File: src/rtl/matrix_arb_lock_pkg.sv
// matrix_arb_lock_pkg: shared switch constants (default port count, port indices, arbiter FSM states)
package matrix_arb_lock_pkg;
  localparam int IN_N_DEF   = 5;
  localparam int PORT_LOCAL = 0;
  localparam int PORT_N     = 1;
  localparam int PORT_E     = 2;
  localparam int PORT_S     = 3;
  localparam int PORT_W     = 4;
  localparam logic [0:0] ST_IDLE   = 1'b0;
  localparam logic [0:0] ST_LOCKED = 1'b1;
endpackage

File: src/rtl/matrix_arb_lock_prio_tri.sv
// matrix_prio_tri: triangular LRG priority matrix; in clk_i/rst_ni/req_i/upd_i/upd_idx_i, out win_oh_o (one-hot winner)
module matrix_prio_tri
  import matrix_arb_lock_pkg::*;
#(
  parameter int N = IN_N_DEF,
  localparam int IDX_W = $clog2(N)
) (
  input  logic             clk_i,
  input  logic             rst_ni,
  input  logic [N-1:0]     req_i,
  input  logic             upd_i,
  input  logic [IDX_W-1:0] upd_idx_i,
  output logic [N-1:0]     win_oh_o
);
  logic [N-1:0][N-1:0] beat;
  for (genvar i = 0; i < N; i++) begin : g_row
    for (genvar j = 0; j < N; j++) begin : g_col
      if (i < j) begin : g_up
        logic p_q;
        always_ff @(posedge clk_i or negedge rst_ni)
          if (!rst_ni) p_q <= 1'b1;
          else if (upd_i && (upd_idx_i == IDX_W'(i) || upd_idx_i == IDX_W'(j))) p_q <= upd_idx_i == IDX_W'(j);
        assign beat[j][i] = p_q;
        assign beat[i][j] = ~p_q;
      end else if (i == j) begin : g_diag
        assign beat[i][i] = 1'b0;
      end
    end
    assign win_oh_o[i] = req_i[i] & ~|(req_i & beat[i]);
  end
endmodule

File: src/rtl/matrix_arb_lock.sv
// matrix_arb_lock: LRG arbiter with wormhole lock; in clk_i/rst_ni/req_i/last_i/ready_i, out grant_oh_o/grant_o/grant_vld_o/locked_o
module matrix_arb_lock
  import matrix_arb_lock_pkg::*;
#(
  parameter int IN_N = IN_N_DEF,
  localparam int IDX_W = $clog2(IN_N)
) (
  input  logic             clk_i,
  input  logic             rst_ni,
  input  logic [IN_N-1:0]  req_i,
  input  logic [IN_N-1:0]  last_i,
  input  logic             ready_i,
  output logic [IN_N-1:0]  grant_oh_o,
  output logic [IDX_W-1:0] grant_o,
  output logic             grant_vld_o,
  output logic             locked_o
);
  if (IN_N < 2) begin : g_chk
    $error("matrix_arb_lock: IN_N must be >= 2");
  end
  logic [0:0]       state_q;
  logic [IDX_W-1:0] owner_q;
  logic [IN_N-1:0]  win_oh;
  logic             xfer, tail;
  matrix_prio_tri #(.N(IN_N)) u_prio (
    .clk_i     (clk_i),
    .rst_ni    (rst_ni),
    .req_i     (req_i),
    .upd_i     (xfer & ~locked_o),
    .upd_idx_i (grant_o),
    .win_oh_o  (win_oh)
  );
  assign locked_o    = state_q == ST_LOCKED;
  assign grant_oh_o  = locked_o ? (IN_N'(1) << owner_q) & req_i : win_oh;
  assign grant_vld_o = |grant_oh_o;
  assign xfer        = grant_vld_o & ready_i;
  assign tail        = |(grant_oh_o & last_i);
  always_comb begin
    grant_o = '0;
    for (int k = 0; k < IN_N; k++) grant_o = grant_oh_o[k] ? IDX_W'(k) : grant_o;
  end
  always_ff @(posedge clk_i or negedge rst_ni)
    if (!rst_ni) begin
      state_q <= ST_IDLE;
      owner_q <= '0;
    end else if (xfer) begin
      state_q <= tail ? ST_IDLE : ST_LOCKED;
      owner_q <= grant_o;
    end
endmodule

File: config.mk
export PLATFORM = ihp-sg13g2
export DESIGN_NAME = matrix_arb_lock
export DESIGN_NICKNAME = d
export VERILOG_FILES = /design/src/rtl/matrix_arb_lock_pkg.sv /design/src/rtl/matrix_arb_lock_prio_tri.sv /design/src/rtl/matrix_arb_lock.sv
export SDC_FILE = /design/constraint.sdc
export NUM_CORES = 1
export LEC_CHECK = 0
export BUFFER_PORTS_ARGS = -buffer_cell sg13g2_buf_2
export CORE_AREA = 22 22 85 88
export DETAILED_ROUTE_END_ITERATION = 12
export DIE_AREA = 0 0 107 110
export PLACE_DENSITY = 0.76
export SETUP_SLACK_MARGIN = 0.4
export SYNTH_ARGS = -nofsm -noshare
export SYNTH_HDL_FRONTEND = slang
export SYNTH_SLANG_ARGS = --single-unit
File: constraint.sdc
create_clock -name clk_i -period 1.2 [get_ports clk_i]
set_clock_uncertainty 0.2 [all_clocks]
set_input_delay 0.18 -clock clk_i [delete_from_list [all_inputs] [get_ports clk_i]]
set_output_delay 0.18 -clock clk_i [all_outputs]
set_load 0.05 [all_outputs]
== Yosys cells after proc, flatten, opt, wreduce, memory -nomap -nowiden ==
Cells that the tools add are included.
W data, S select, Z words.

* Memory bits (read-only): 0
* Memory bits (writable): 0
* Memories: 0
* Input bits: 13
* Output and inout port bits: 10
* Latch bits: 0
* Word-level logic and storage cells: 81
* Flip-flop bits (word level): 14

* Multipliers: 0
* Div/mod/pow operators: 0
* Bitwise gates (word level): 25
* Eq/ne operators: 4
* Mux-type cells: 6
* $lt $le $gt $ge: 0
* Shifts and indexed selects: 1
* Reduce and logical (&&, ||, !) cells: 33
* Add/subtract/negate cells: 0

{| class="wikitable"
|+ Operators with widths
! kind !! count
|-
| $reduce_or A5 Y1 || 7
|-
| $and A5 B5 Y5 || 6
|-
| $not A1 Y1 || 11
|-
| $logic_and A1 B1 Y1 || 10
|-
| $logic_or A1 B1 Y1 || 10
|-
| $and A1 B1 Y1 || 7
|-
| $eq A3 B2 Y1 const B || 2
|-
| $and A5 B4 Y5 || 1
|-
| $logic_not A1 Y1 || 5
|-
| $mux W5 || 1
|-
| $shl A1 B3 Y5 const A || 1
|-
| $mux W2 || 2
|-
| $eq A3 B1 Y1 const B || 1
|-
| $eq A3 B3 Y1 const B || 1
|-
| $logic_not A3 Y1 || 1
|-
| $mux W3 || 1
|-
| $mux W1 || 2
|}

== Logic depth before layout (Yosys ltp) ==
Gate-level depths: netlist (run 1).

* Depth in word-level cells: 13
* Gate-level depth with buffers: 7
* Mapped depth without buffers: 6

== By module ==
A second synthesis (run 1) with hierarchy kept.

* Cells, all modules: 119
* Area, all modules: 1710.4 µm²

{| class="wikitable"
|+ Modules (own cells, without submodules)
! module !! cells an instance !! times used !! area an instance (µm²) !! sequential area each (µm²)
|-
| matrix_prio_tri || 63 || 1 || 992.1 || 489.9
|-
| matrix_arb_lock || 56 || 1 || 718.4 || 196.0
|}

== Least setup slack after synthesis (run 1) ==
OpenSTA, ideal clock, no wires.

* Kind: reg-to-output
* Start point: reg state_q (netlist: locked_o)
* End point: out grant_vld_o
* Buffers on the path: 1
* Cell stages (with the launch flop): 6
* Data arrival time: 1.468 ns
* Setup slack: -0.648 ns
* Data required time: 0.820 ns
* Cells stage by stage: dfrbpq_1 -> buf_4 -> nand3b_1 -> o21ai_1 -> or3_1 -> or2_2

* Longest elaborated chain between the ends: 2

{| class="wikitable"
|+ Ends and longest elaborated chain
! what !! RTL line !! source
|-
| from (decl) || matrix_arb_lock.sv:21 || <nowiki>logic [0:0] state_q;</nowiki>
|-
| from (signal assigned) || matrix_arb_lock.sv:47 || <nowiki>state_q <= tail ? ST_IDLE : ST_LOCKED;</nowiki>
|-
| $mux W5 || matrix_arb_lock.sv:34 || <nowiki>assign grant_oh_o = locked_o ? (IN_N'(1) << owner_q) & req_i : win_oh;</nowiki>
|-
| $reduce_or A5 Y1 || matrix_arb_lock.sv:35 || <nowiki>assign grant_vld_o = |grant_oh_o;</nowiki>
|-
| to (decl) || matrix_arb_lock.sv:15 || <nowiki>output logic grant_vld_o,</nowiki>
|}

No other way between the ends.

== Worst setup path after layout (run 1) ==
* Start point: reg u_prio.g_row[1].g_col[3].g_up.p_q
* End point: reg state_q (netlist: locked_o)

* Longest elaborated chain between the ends: 9

{| class="wikitable"
|+ Ends and longest elaborated chain
! what !! RTL line !! source
|-
| from (decl) || matrix_arb_lock_prio_tri.sv:19 || <nowiki>logic p_q;</nowiki>
|-
| from (signal assigned) || matrix_arb_lock_prio_tri.sv:22 || <nowiki>else if (upd_i && (upd_idx_i == IDX_W'(i) || upd_idx_i == IDX_W'(j))) p_q <= upd_idx_i == IDX_W'(j);</nowiki>
|-
| $not A1 Y1 || matrix_arb_lock_prio_tri.sv:24 || <nowiki>assign beat[i][j] = ~p_q;</nowiki>
|-
| $and A5 B5 Y5 || matrix_arb_lock_prio_tri.sv:29 || <nowiki>assign win_oh_o[i] = req_i[i] & ~|(req_i & beat[i]);</nowiki>
|-
| $reduce_or A5 Y1 || matrix_arb_lock_prio_tri.sv:29 ||
|-
| $logic_not A1 Y1 || matrix_arb_lock_prio_tri.sv:29 ||
|-
| $and A1 B1 Y1 || matrix_arb_lock_prio_tri.sv:29 ||
|-
| $mux W5 (*) || matrix_arb_lock.sv:34 ||
|-
| $and A5 B5 Y5 || matrix_arb_lock.sv:37 || <nowiki>assign tail = |(grant_oh_o & last_i);</nowiki>
|-
| $reduce_or A5 Y1 || matrix_arb_lock.sv:37 ||
|-
| $mux W1 || matrix_arb_lock.sv:47 ||
|}

Every way passes the cells marked *; elsewhere a longest branch is shown, timed or not.
A chain may end at the register's enable or synchronous reset.

==> flow_summary.json, run 1 <==
{
  "cp.arrival_ns": 1.49,
  "seq_area_frac_synth": 0.4224,
  "setup_viol": 23,
  "slew_headroom": 0.9318,
  "post_synth.cell_area_avg_sq_um": 14.00,
  "drc": 0,
  "seqPwrFrac": 0.341,
  "worstSkewPairLatency_ns": 0.19,
  "start_util": 0.4019,
  "cts_max_path_buffers": 2,
  "dr_total_vias": 1323,
  "diodes": 0,
  "clock_power_share": 0.054,
  "hold_path.class": "input port to async pin",
  "ir_drop_v": 0.007665,
  "synth_warnings": 1,
  "place_hpwl_um": 3249,
  "busiest_layer": "Metal2",
  "die_h_um": 110,
  "min_period_ns": 1.614,
  "grt_max_degree": 9,
  "crit_fanout": 3,
  "firstDrtPassIters": 4,
  "core_sq_um": 4041,
  "swShare": 0.3679,
  "fillCellCount": 185,
  "rsz0062_at_grt": "true",
  "p_leak_nw": 114.1,
  "pwr-share-comb": 0.605,
  "max_freq_ghz": 0.6196,
  "p_per_area_nw_per_um2": 1211,
  "power.internal_mw": 2.028,
  "end_kind": "flop",
  "final_hold_viol_count": 0,
  "grt_antenna_before_repair": 0,
  "worst_pin_slew_ns": 0.1711,
  "gr-total-overflow": 0,
  "power_mw": 3.209,
  "drv_cap": 0,
  "grt_use_total": 0.05966,
  "grt_pass1_wl_um": 7768,
  "nets": 225,
  "die-area_sq_um": 11770,
  "dp_slack_ns": -0.1690,
  "holdBufCountCts": 0,
  "switchingPower_mw": 1.181,
  "drv_fanout": 0,
  "via_per_inst": 6.270,
  "syn_inst": 116,
  "violations": "negative setup slack",
  "slew_violations": 0,
  "cp.required_ns": 1.07,
  "routed_wl_um": 5538,
  "clock-sinks": 14,
  "clockRootBuffer": "buf_2",
  "fin_crit_sh": 1.345,
  "portBuffers": 22,
  "layout_setup_ws_ns": -0.4140,
  "rows": 17,
  "cts_made_buffers": 3,
  "crit_type": "flop to flop",
  "metal3_usage": 0.07803,
  "layout-drive-gt1-share": 0.3128,
  "tap-cell-count": 0,
  "gr-usage-metal4": 0.01103,
  "final_antenna_net_count": 0,
  "io_pins": 23,
  "status": "complete, but fails checks",
  "grt_pass1_vias": 1225,
  "start_kind": "flop",
  "grtUsagemetal2": 0.1601,
  "cts_max_level": 1,
  "area_growth_pct": 63.24,
  "clk_pin_slew_ns": 0.09,
  "die_x_um": 107,
  "syn-num-nets": 129,
  "gp_congestion": 0.4782,
  "cts_tree": "built",
  "syn_area_sq_um": 1624,
  "drt_iter0_markers": 168,
  "synth_cell_types": 24,
  "wire_per_inst_um": 26.25,
  "ys_seq_elements": 14
}
-- cell usage in the layout (no fill, tap or decap) --
cell type  netlist  final
nand2_2          0      2
and2_2           0      2
nor2_2           0      2
nor3_1           1      1
a21oi_2          1      7
buf_8            1      9
a21o_1           5      5
a221oi_1         2      2
dfrbpq_1        14      8
buf_16           0      2
nor2_1           8      6
dfrbpq_2         0      6
nand2_1         10      8
or3_1            1      1
buf_1            1     55
buf_2            0     30
or2_1            2      2
nand4_1          5      5
nand3_1          8      8
nand2b_1        12     12
inv_1           10     10
a22oi_1          3      3
and3_1           1      1
a21oi_1         11      5
nor2b_2          0      2
nand3b_1         1      1
or2_2            2      2
o21ai_1          6      6
buf_4            1      2
and2_1           7      5
nor2b_1          3      1
-- power by group through the flow --
stage / Combinational (mW) / Clock, mW / Sequential [mW]
2_1_floorplan: 0.832 / 0 / 1.07
3_3_place_gp: 1.29 / 0 / 1.07
4_1_cts: 1.74 / 0.164 / 1.08
6_report: 1.94 / 0.172 / 1.10
5_1_grt: 2.05 / 0.185 / 1.11
3_5_place_dp: 1.31 / 0 / 1.07
-- synthesized netlist by cell type --
master,n,share of area
nor2b_1,3,0.017
inv_1,10,0.034
and2_1,7,0.039
a22oi_1,3,0.020
a221oi_1,2,0.018
a21o_1,5,0.039
nand3_1,8,0.045
nand2_1,10,0.045
nand3b_1,1,0.0078
or3_1,1,0.0078
a21oi_2,1,0.0089
buf_8,1,0.015
or2_1,2,0.011
or2_2,2,0.013
nand2b_1,12,0.067
nor2_1,8,0.036
o21ai_1,6,0.034
nor3_1,1,0.0056
buf_1,1,0.0045
dfrbpq_1,14,0.42
buf_4,1,0.0089
nand4_1,5,0.034
a21oi_1,11,0.061
and3_1,1,0.0078
-- worst max-delay path: stages, from the launching register on --
cell,delay [ns]
dfrbpq_2,0.22
buf_1,0.07
a22oi_1,0.08
nand3_1,0.11
buf_1,0.10
buf_1,0.07
buf_1,0.07
buf_1,0.07
buf_1,0.06
buf_1,0.06
buf_1,0.07
o21ai_1,0.12
nor2_1,0.06
o21ai_1,0.05
a21oi_1,0.09
-- worst paths after layout --
check                                                  startpoint                                 to  slack [ns]  depth (start not counted)
min in group clk_i                                        ready_i                         owner_q[0]        0.04                          2
worst max register to register  u_prio.g_row[1].g_col[3].g_up.p_q                           locked_o       -0.41                         14
worst min-delay path                                       rst_ni  u_prio.g_row[1].g_col[3].g_up.p_q        0.02                          1
worst max-delay path            u_prio.g_row[1].g_col[3].g_up.p_q                           locked_o       -0.41                         14
max in group asynchronous                                  rst_ni                         owner_q[0]        0.56                          2
worst min register to register  u_prio.g_row[1].g_col[3].g_up.p_q  u_prio.g_row[1].g_col[3].g_up.p_q        0.14                          2
-- layer usage --
metal / vias to the layer above / wire length [um]
Metal5: - / 5
Metal4: 4 / 728
Metal3: 105 / 2061
Metal2: 614 / 2743
Metal1: 600 / -
-- repair_timing --
item	in CTS	in global routing
gates resized for setup	40	10
setup buffers	22	6
setup endpoints to repair	24	24
pin swaps	22	15
-- stage by stage --
step,instance area [sq um],hold slack [ns],util,std cells,TNS (ns)
after floorplan,1644,0.07501,-,116,-6.904
after global placement,2148,0.09803,0.5317,179,-1.559
after detailed placement,2148,0.1009,0.5317,179,-2.228
after CTS,2553,0.01846,0.6318,205,-3.813
after global routing,2651,0.01572,0.6560,211,-8.172
final,2651,0.02405,0.6560,211,-6.289
-- state kept, by name, indices dropped and copies added (netlist names) --
| register | count |
|---|---|
| u_prio.g_row.g_col.g_up.p_q | 10 |
| owner_q | 3 |
| locked_o | 1 |
-- cells by family after synthesis --
kind of cell	count (synthesis)	synth area share
AND/OR/NAND/NOR	61	0.3352
AO/OA/AOI/OAI	28	0.1809
flip-flops	14	0.4224
buffers and inverters	13	0.06146
-- area by class of cell --
cell class	count	area (sq um)	area share
repair buffers	94	968.9	0.3655
inverters	10	54.43	0.02053
clock buffers	4	34.47	0.01300
multi-input cells	89	896.3	0.3381
flip-flops and latches	14	696.7	0.2628
(Power assumes the default switching activity.)
==> run 2: changes to the inputs <==
- SKIP_CTS_REPAIR_TIMING: default -> 1
==> run 2 against run 1 <==
Net effect:
- non-clock buffer count down 20
- clock power about the same
- the run still ends with negative setup slack unresolved
- total power down 10%
- core utilization down 5.8 points
- register-to-register slack better by 0.18 ns
- cell count down 9.5%
- die area unchanged
- sequential share of layout area up 2.4 points
==> flow_summary.json, run 2 (synthesis gave the netlist of run 1 again) <==
{
  "status": "complete, but fails checks",
  "violations": "negative setup slack",
  "grt_antenna_before_repair": 0,
  "fin_crit_sh": 1.273,
  "slew_headroom": 0.9294,
  "drv_cap": 0,
  "end_kind": "output pin",
  "critPathLaunch": "u_prio.g_row[1].g_col[3].g_up.p_q",
  "nets": 205,
  "start_kind": "flop",
  "clockRootBuffer": "buf_2",
  "min_period_ns": 1.527,
  "cts_max_path_buffers": 2,
  "cts_made_buffers": 3,
  "wire_per_inst_um": 22.46,
  "layout_commonest_cell": "buf_1",
  "routed_wl_um": 4289,
  "cts_max_level": 1,
  "drt_iter0_markers": 118,
  "rows": 17,
  "p_leak_nw": 121.7,
  "r2r_start": "u_prio.g_row[1].g_col[3].g_up.p_q",
  "setup_viol": 23,
  "worstSkewPairLatency_ns": 0.19,
  "seq_area_sq_um": 693.1,
  "dr_total_vias": 1127,
  "clk_pin_slew_ns": 0.09,
  "multi_input_area_sq_um": 881.8,
  "cp.arrival_ns": 1.15,
  "fillCellCount": 215,
  "grt_pass1_wl_um": 6465,
  "hold_start": "ready_i",
  "final_antenna_net_count": 0,
  "finalSetupTns_ns": -4.365,
  "grt_use_total": 0.04924,
  "core_sq_um": 4041,
  "hold_path.class": "input port to flop",
  "reg2reg_depth": 9,
  "r2r_slack_ns": -0.23,
  "grt_max_degree": 9,
  "min_path_cells": 2,
  "placedInstanceArea_sq_um": 2148,
  "die_x_um": 107,
  "drv_fanout": 0,
  "stdcell_area_sq_um": 2417,
  "slew_violations": 0,
  "largest_register_ffs": 10,
  "diodes": 0,
  "gr-total-overflow": 0,
  "final_hold_viol_count": 0,
  "rsz0062_at_grt": "true",
  "grt_pass1_vias": 1053,
  "regMostFlops": "u_prio.g_row.g_col.g_up.p_q",
  "die-area_sq_um": 11770,
  "crit_type": "flop to output pin",
  "io_pins": 23,
  "start_util": 0.4019,
  "hold_end": "owner_q[0]",
  "crit_fanout": 3,
  "mostFrequentLayoutCells": "buf_1 (44), buf_2 (22), nand2b_1 (12), inv_1 (10), dfrbpq_1 (10)",
  "layout_setup_ws_ns": -0.3272,
  "worst_pin_slew_ns": 0.1771,
  "drc": 0,
  "place_hpwl_um": 3249,
  "portBuffers": 22,
  "area_growth_pct": 48.83,
  "max_freq_ghz": 0.6548,
  "cp.required_ns": 0.82,
  "ir_drop_v": 0.007277,
  "p_per_area_nw_per_um2": 1194,
  "tap-cell-count": 0,
  "gp_congestion": 0.4782,
  "clock-sinks": 14,
  "reg2reg_to": "u_prio.g_row[0].g_col[1].g_up.p_q",
  "via_per_inst": 5.901,
  "die_h_um": 110,
  "cts_tree": "built",
  "layout-drive-gt1-share": 0.2723,
  "firstDrtPassIters": 4,
  "power_mw": 2.886,
  "hold_ws_ns": 0.01920
}
-- run 2: cell count changes in the layout (fill, tap and decap cells not counted), sizes merged --
cell	previous run	this run
buf	98	78
-- run 2: metal layers --
metal,up-vias,wire [um],GRT usage
Metal1,561,-,-
Metal2,520,2333,0.1336
Metal3,46,1695,0.06879
Metal4,0,261,0.002042
Metal5,-,0,0
-- run 2: power breakdown --
group | switching, mW | internal (mW)
clock network | 0.109 | 0.0601
logic | 0.798 | 0.847
registers | 0.119 | 0.953
-- run 2: layout make-up --
cell class | count | share of cell area
inverter | 10 | 0.02252
multi-input combinational | 89 | 0.3649
sequential | 14 | 0.2868
clock buffer | 4 | 0.01426
timing repair buffer | 74 | 0.3116
-- run 2: worst max-delay path, cell delays in order, from the launching register on --
cell and delay [ns]:
dfrbpq_2 0.22, nand2b_1 0.08, nand4_1 0.19, o21ai_1 0.16, buf_2 0.12, or2_2 0.10
buf_8 0.09
-- run 2: worst max-delay path by stage --
stage | to | slack [ns] | depth (start not counted)
2_1_floorplan | grant_vld_o | -0.58 | 5
3_3_place_gp | owner_q[1] | -0.14 | 7
3_5_place_dp | owner_q[2] | -0.17 | 9
4_1_cts | grant_vld_o | -0.37 | 6
5_1_grt | grant_o[1] | -0.40 | 6
6_report | grant_o[1] | -0.33 | 6
-- run 2: through the flow --
stage / std cells / utilization / setup slack [ns]
4_1_cts: 183 / 0.5402 / -0.3713
5_1_grt: 191 / 0.5981 / -0.3996
3_3_place_gp: 179 / 0.5317 / -0.1430
2_1_floorplan: 116 / - / -0.5841
3_5_place_dp: 179 / 0.5317 / -0.1690
6_report: 191 / 0.5981 / -0.3272
==> run 3: changes to the inputs <==
- clock period: 1.2 -> 1.3 ns (I/O delays scaled with it)
==> run 3 against run 2 <==
Net effect:
- the flow still finishes with violations (negative setup slack)
- setup slack gained 0.11 ns
- flip-flop and latch count is the same
- count of clock-buffer cells in the layout is the same
- combinational power shrank 13%
- hold slack gained 0.026 ns
- via count shrank 8.3%
- total power shrank 11%
- sequential power shrank 7%
- non-clock buffer count shrank 12
- cell count shrank 6.3%
- core utilization shrank 2.5 points
- routed wire length shrank 4.0%
- critical path type unchanged
- highest routed layer unchanged
==> flow_summary.json, run 3 (synthesis gave the netlist of run 1 again) <==
{
  "regMostFlops": "u_prio.g_row.g_col.g_up.p_q",
  "clock-sinks": 14,
  "ir_drop_v": 0.008056,
  "crit_fanout": 4,
  "cts_tree": "built",
  "cts_made_buffers": 3,
  "portBuffers": 22,
  "start_util": 0.4019,
  "die-area_sq_um": 11770,
  "wire_per_inst_um": 22.99,
  "clk_pin_slew_ns": 0.07,
  "violations": "negative setup slack",
  "grt_antenna_before_repair": 0,
  "place_hpwl_um": 3224,
  "min_period_ns": 1.517,
  "seq_area_sq_um": 694.9,
  "layout_setup_ws_ns": -0.2166,
  "grt_use_total": 0.04520,
  "cp.arrival_ns": 1.12,
  "p_per_area_nw_per_um2": 1112,
  "cp.required_ns": 0.90,
  "setup_viol": 20,
  "routed_wl_um": 4116,
  "worstSkewPairLatency_ns": 0.17,
  "largest_register_ffs": 10,
  "grt_pass1_wl_um": 5961,
  "wl_metal3_um": 1686,
  "p_leak_nw": 126.9,
  "die_x_um": 107,
  "wl_metal2_um": 2301,
  "drc": 0,
  "drv_fanout": 0,
  "dp_slack_ns": -0.07281,
  "io_pins": 23,
  "gp_congestion": 0.4635,
  "core_sq_um": 4041,
  "layout_commonest_cell": "buf_1",
  "dr_total_vias": 1034,
  "dp_cells": 166,
  "start_kind": "flop",
  "worst_pin_slew_ns": 0.2671,
  "status": "complete, but fails checks",
  "clockRootBuffer": "buf_2",
  "reg2reg_depth": 7,
  "min_path_cells": 2,
  "diodes": 0,
  "via_per_inst": 5.777,
  "fin_cells": 179,
  "mostFrequentLayoutCells": "buf_1 (29), buf_2 (25), nand2b_1 (12), inv_1 (10)",
  "drt_iter0_markers": 65,
  "die_h_um": 110,
  "drv_cap": 0,
  "tap-cell-count": 0,
  "fin_crit_sh": 1.167,
  "area_growth_pct": 42.68,
  "end_kind": "output pin",
  "fillCellCount": 212,
  "multi_input_area_sq_um": 870.9,
  "slew_headroom": 0.8935,
  "grt_pass1_vias": 993,
  "nets": 193,
  "gr-total-overflow": 0,
  "hold_ws_ns": 0.04476,
  "cts_max_path_buffers": 2,
  "cts_max_level": 1,
  "wl_metal4_um": 128,
  "layout-drive-gt1-share": 0.3017,
  "max_freq_ghz": 0.6594,
  "grt_max_degree": 9,
  "slew_violations": 0,
  "rows": 17,
  "power_mw": 2.576,
  "final_hold_viol_count": 0,
  "rsz0062_at_grt": "true",
  "firstDrtPassIters": 4,
  "hold_path.class": "input port to flop",
  "final_antenna_net_count": 0,
  "crit_type": "flop to output pin",
  "finalSetupTns_ns": -1.940
}
[run 3: power by group]
part,switching [mW],internal [mW]
clock,0.0829,0.0550
combinational,0.709,0.726
sequential,0.118,0.885
[run 3: critical path, stage by stage, from the launching register on]
cell and delay, ns:
dfrbpq_2 0.21, nand2b_1 0.08, nand4_1 0.18, o21ai_1 0.15, or2_1 0.14, or2_2 0.10, buf_8 0.08
[run 3: layout make-up]
type                            instances  area share
Inverter                               10     0.02349
Timing Repair Buffer                   62      0.2858
Sequential cell                        14      0.2999
Clock buffer                            4     0.01488
Multi-Input combinational cell         89      0.3759
[run 3: path summary, 6_finish.rpt]
kind	start	slack [ns]	to
setup / recovery	u_prio.g_row[0].g_col[3].g_up.p_q	-0.22	grant_vld_o
hold / removal	ready_i	0.04	owner_q[0]
setup reg to reg	locked_o	-0.06	owner_q[2]
hold reg to reg	u_prio.g_row[2].g_col[4].g_up.p_q	0.11	u_prio.g_row[2].g_col[4].g_up.p_q
max in group asynchronous	rst_ni	0.65	u_prio.g_row[0].g_col[2].g_up.p_q
min in group asynchronous	rst_ni	0.05	locked_o
[run 3: per-layer routing]
layer   global-route usage  share of wire
Metal3             0.06242           0.41
Metal5                   0              0
Metal2              0.1254           0.56
Metal4                   0          0.031
[run 3: metrics by stage]
stage | instance area (sq um) | utilization
final | 2317 | 0.5734
after global routing | 2317 | 0.5734
after CTS | 2056 | 0.5088
after detailed placement | 2021 | 0.5002
after global placement | 2021 | 0.5002
after floorplan | 1644 | -
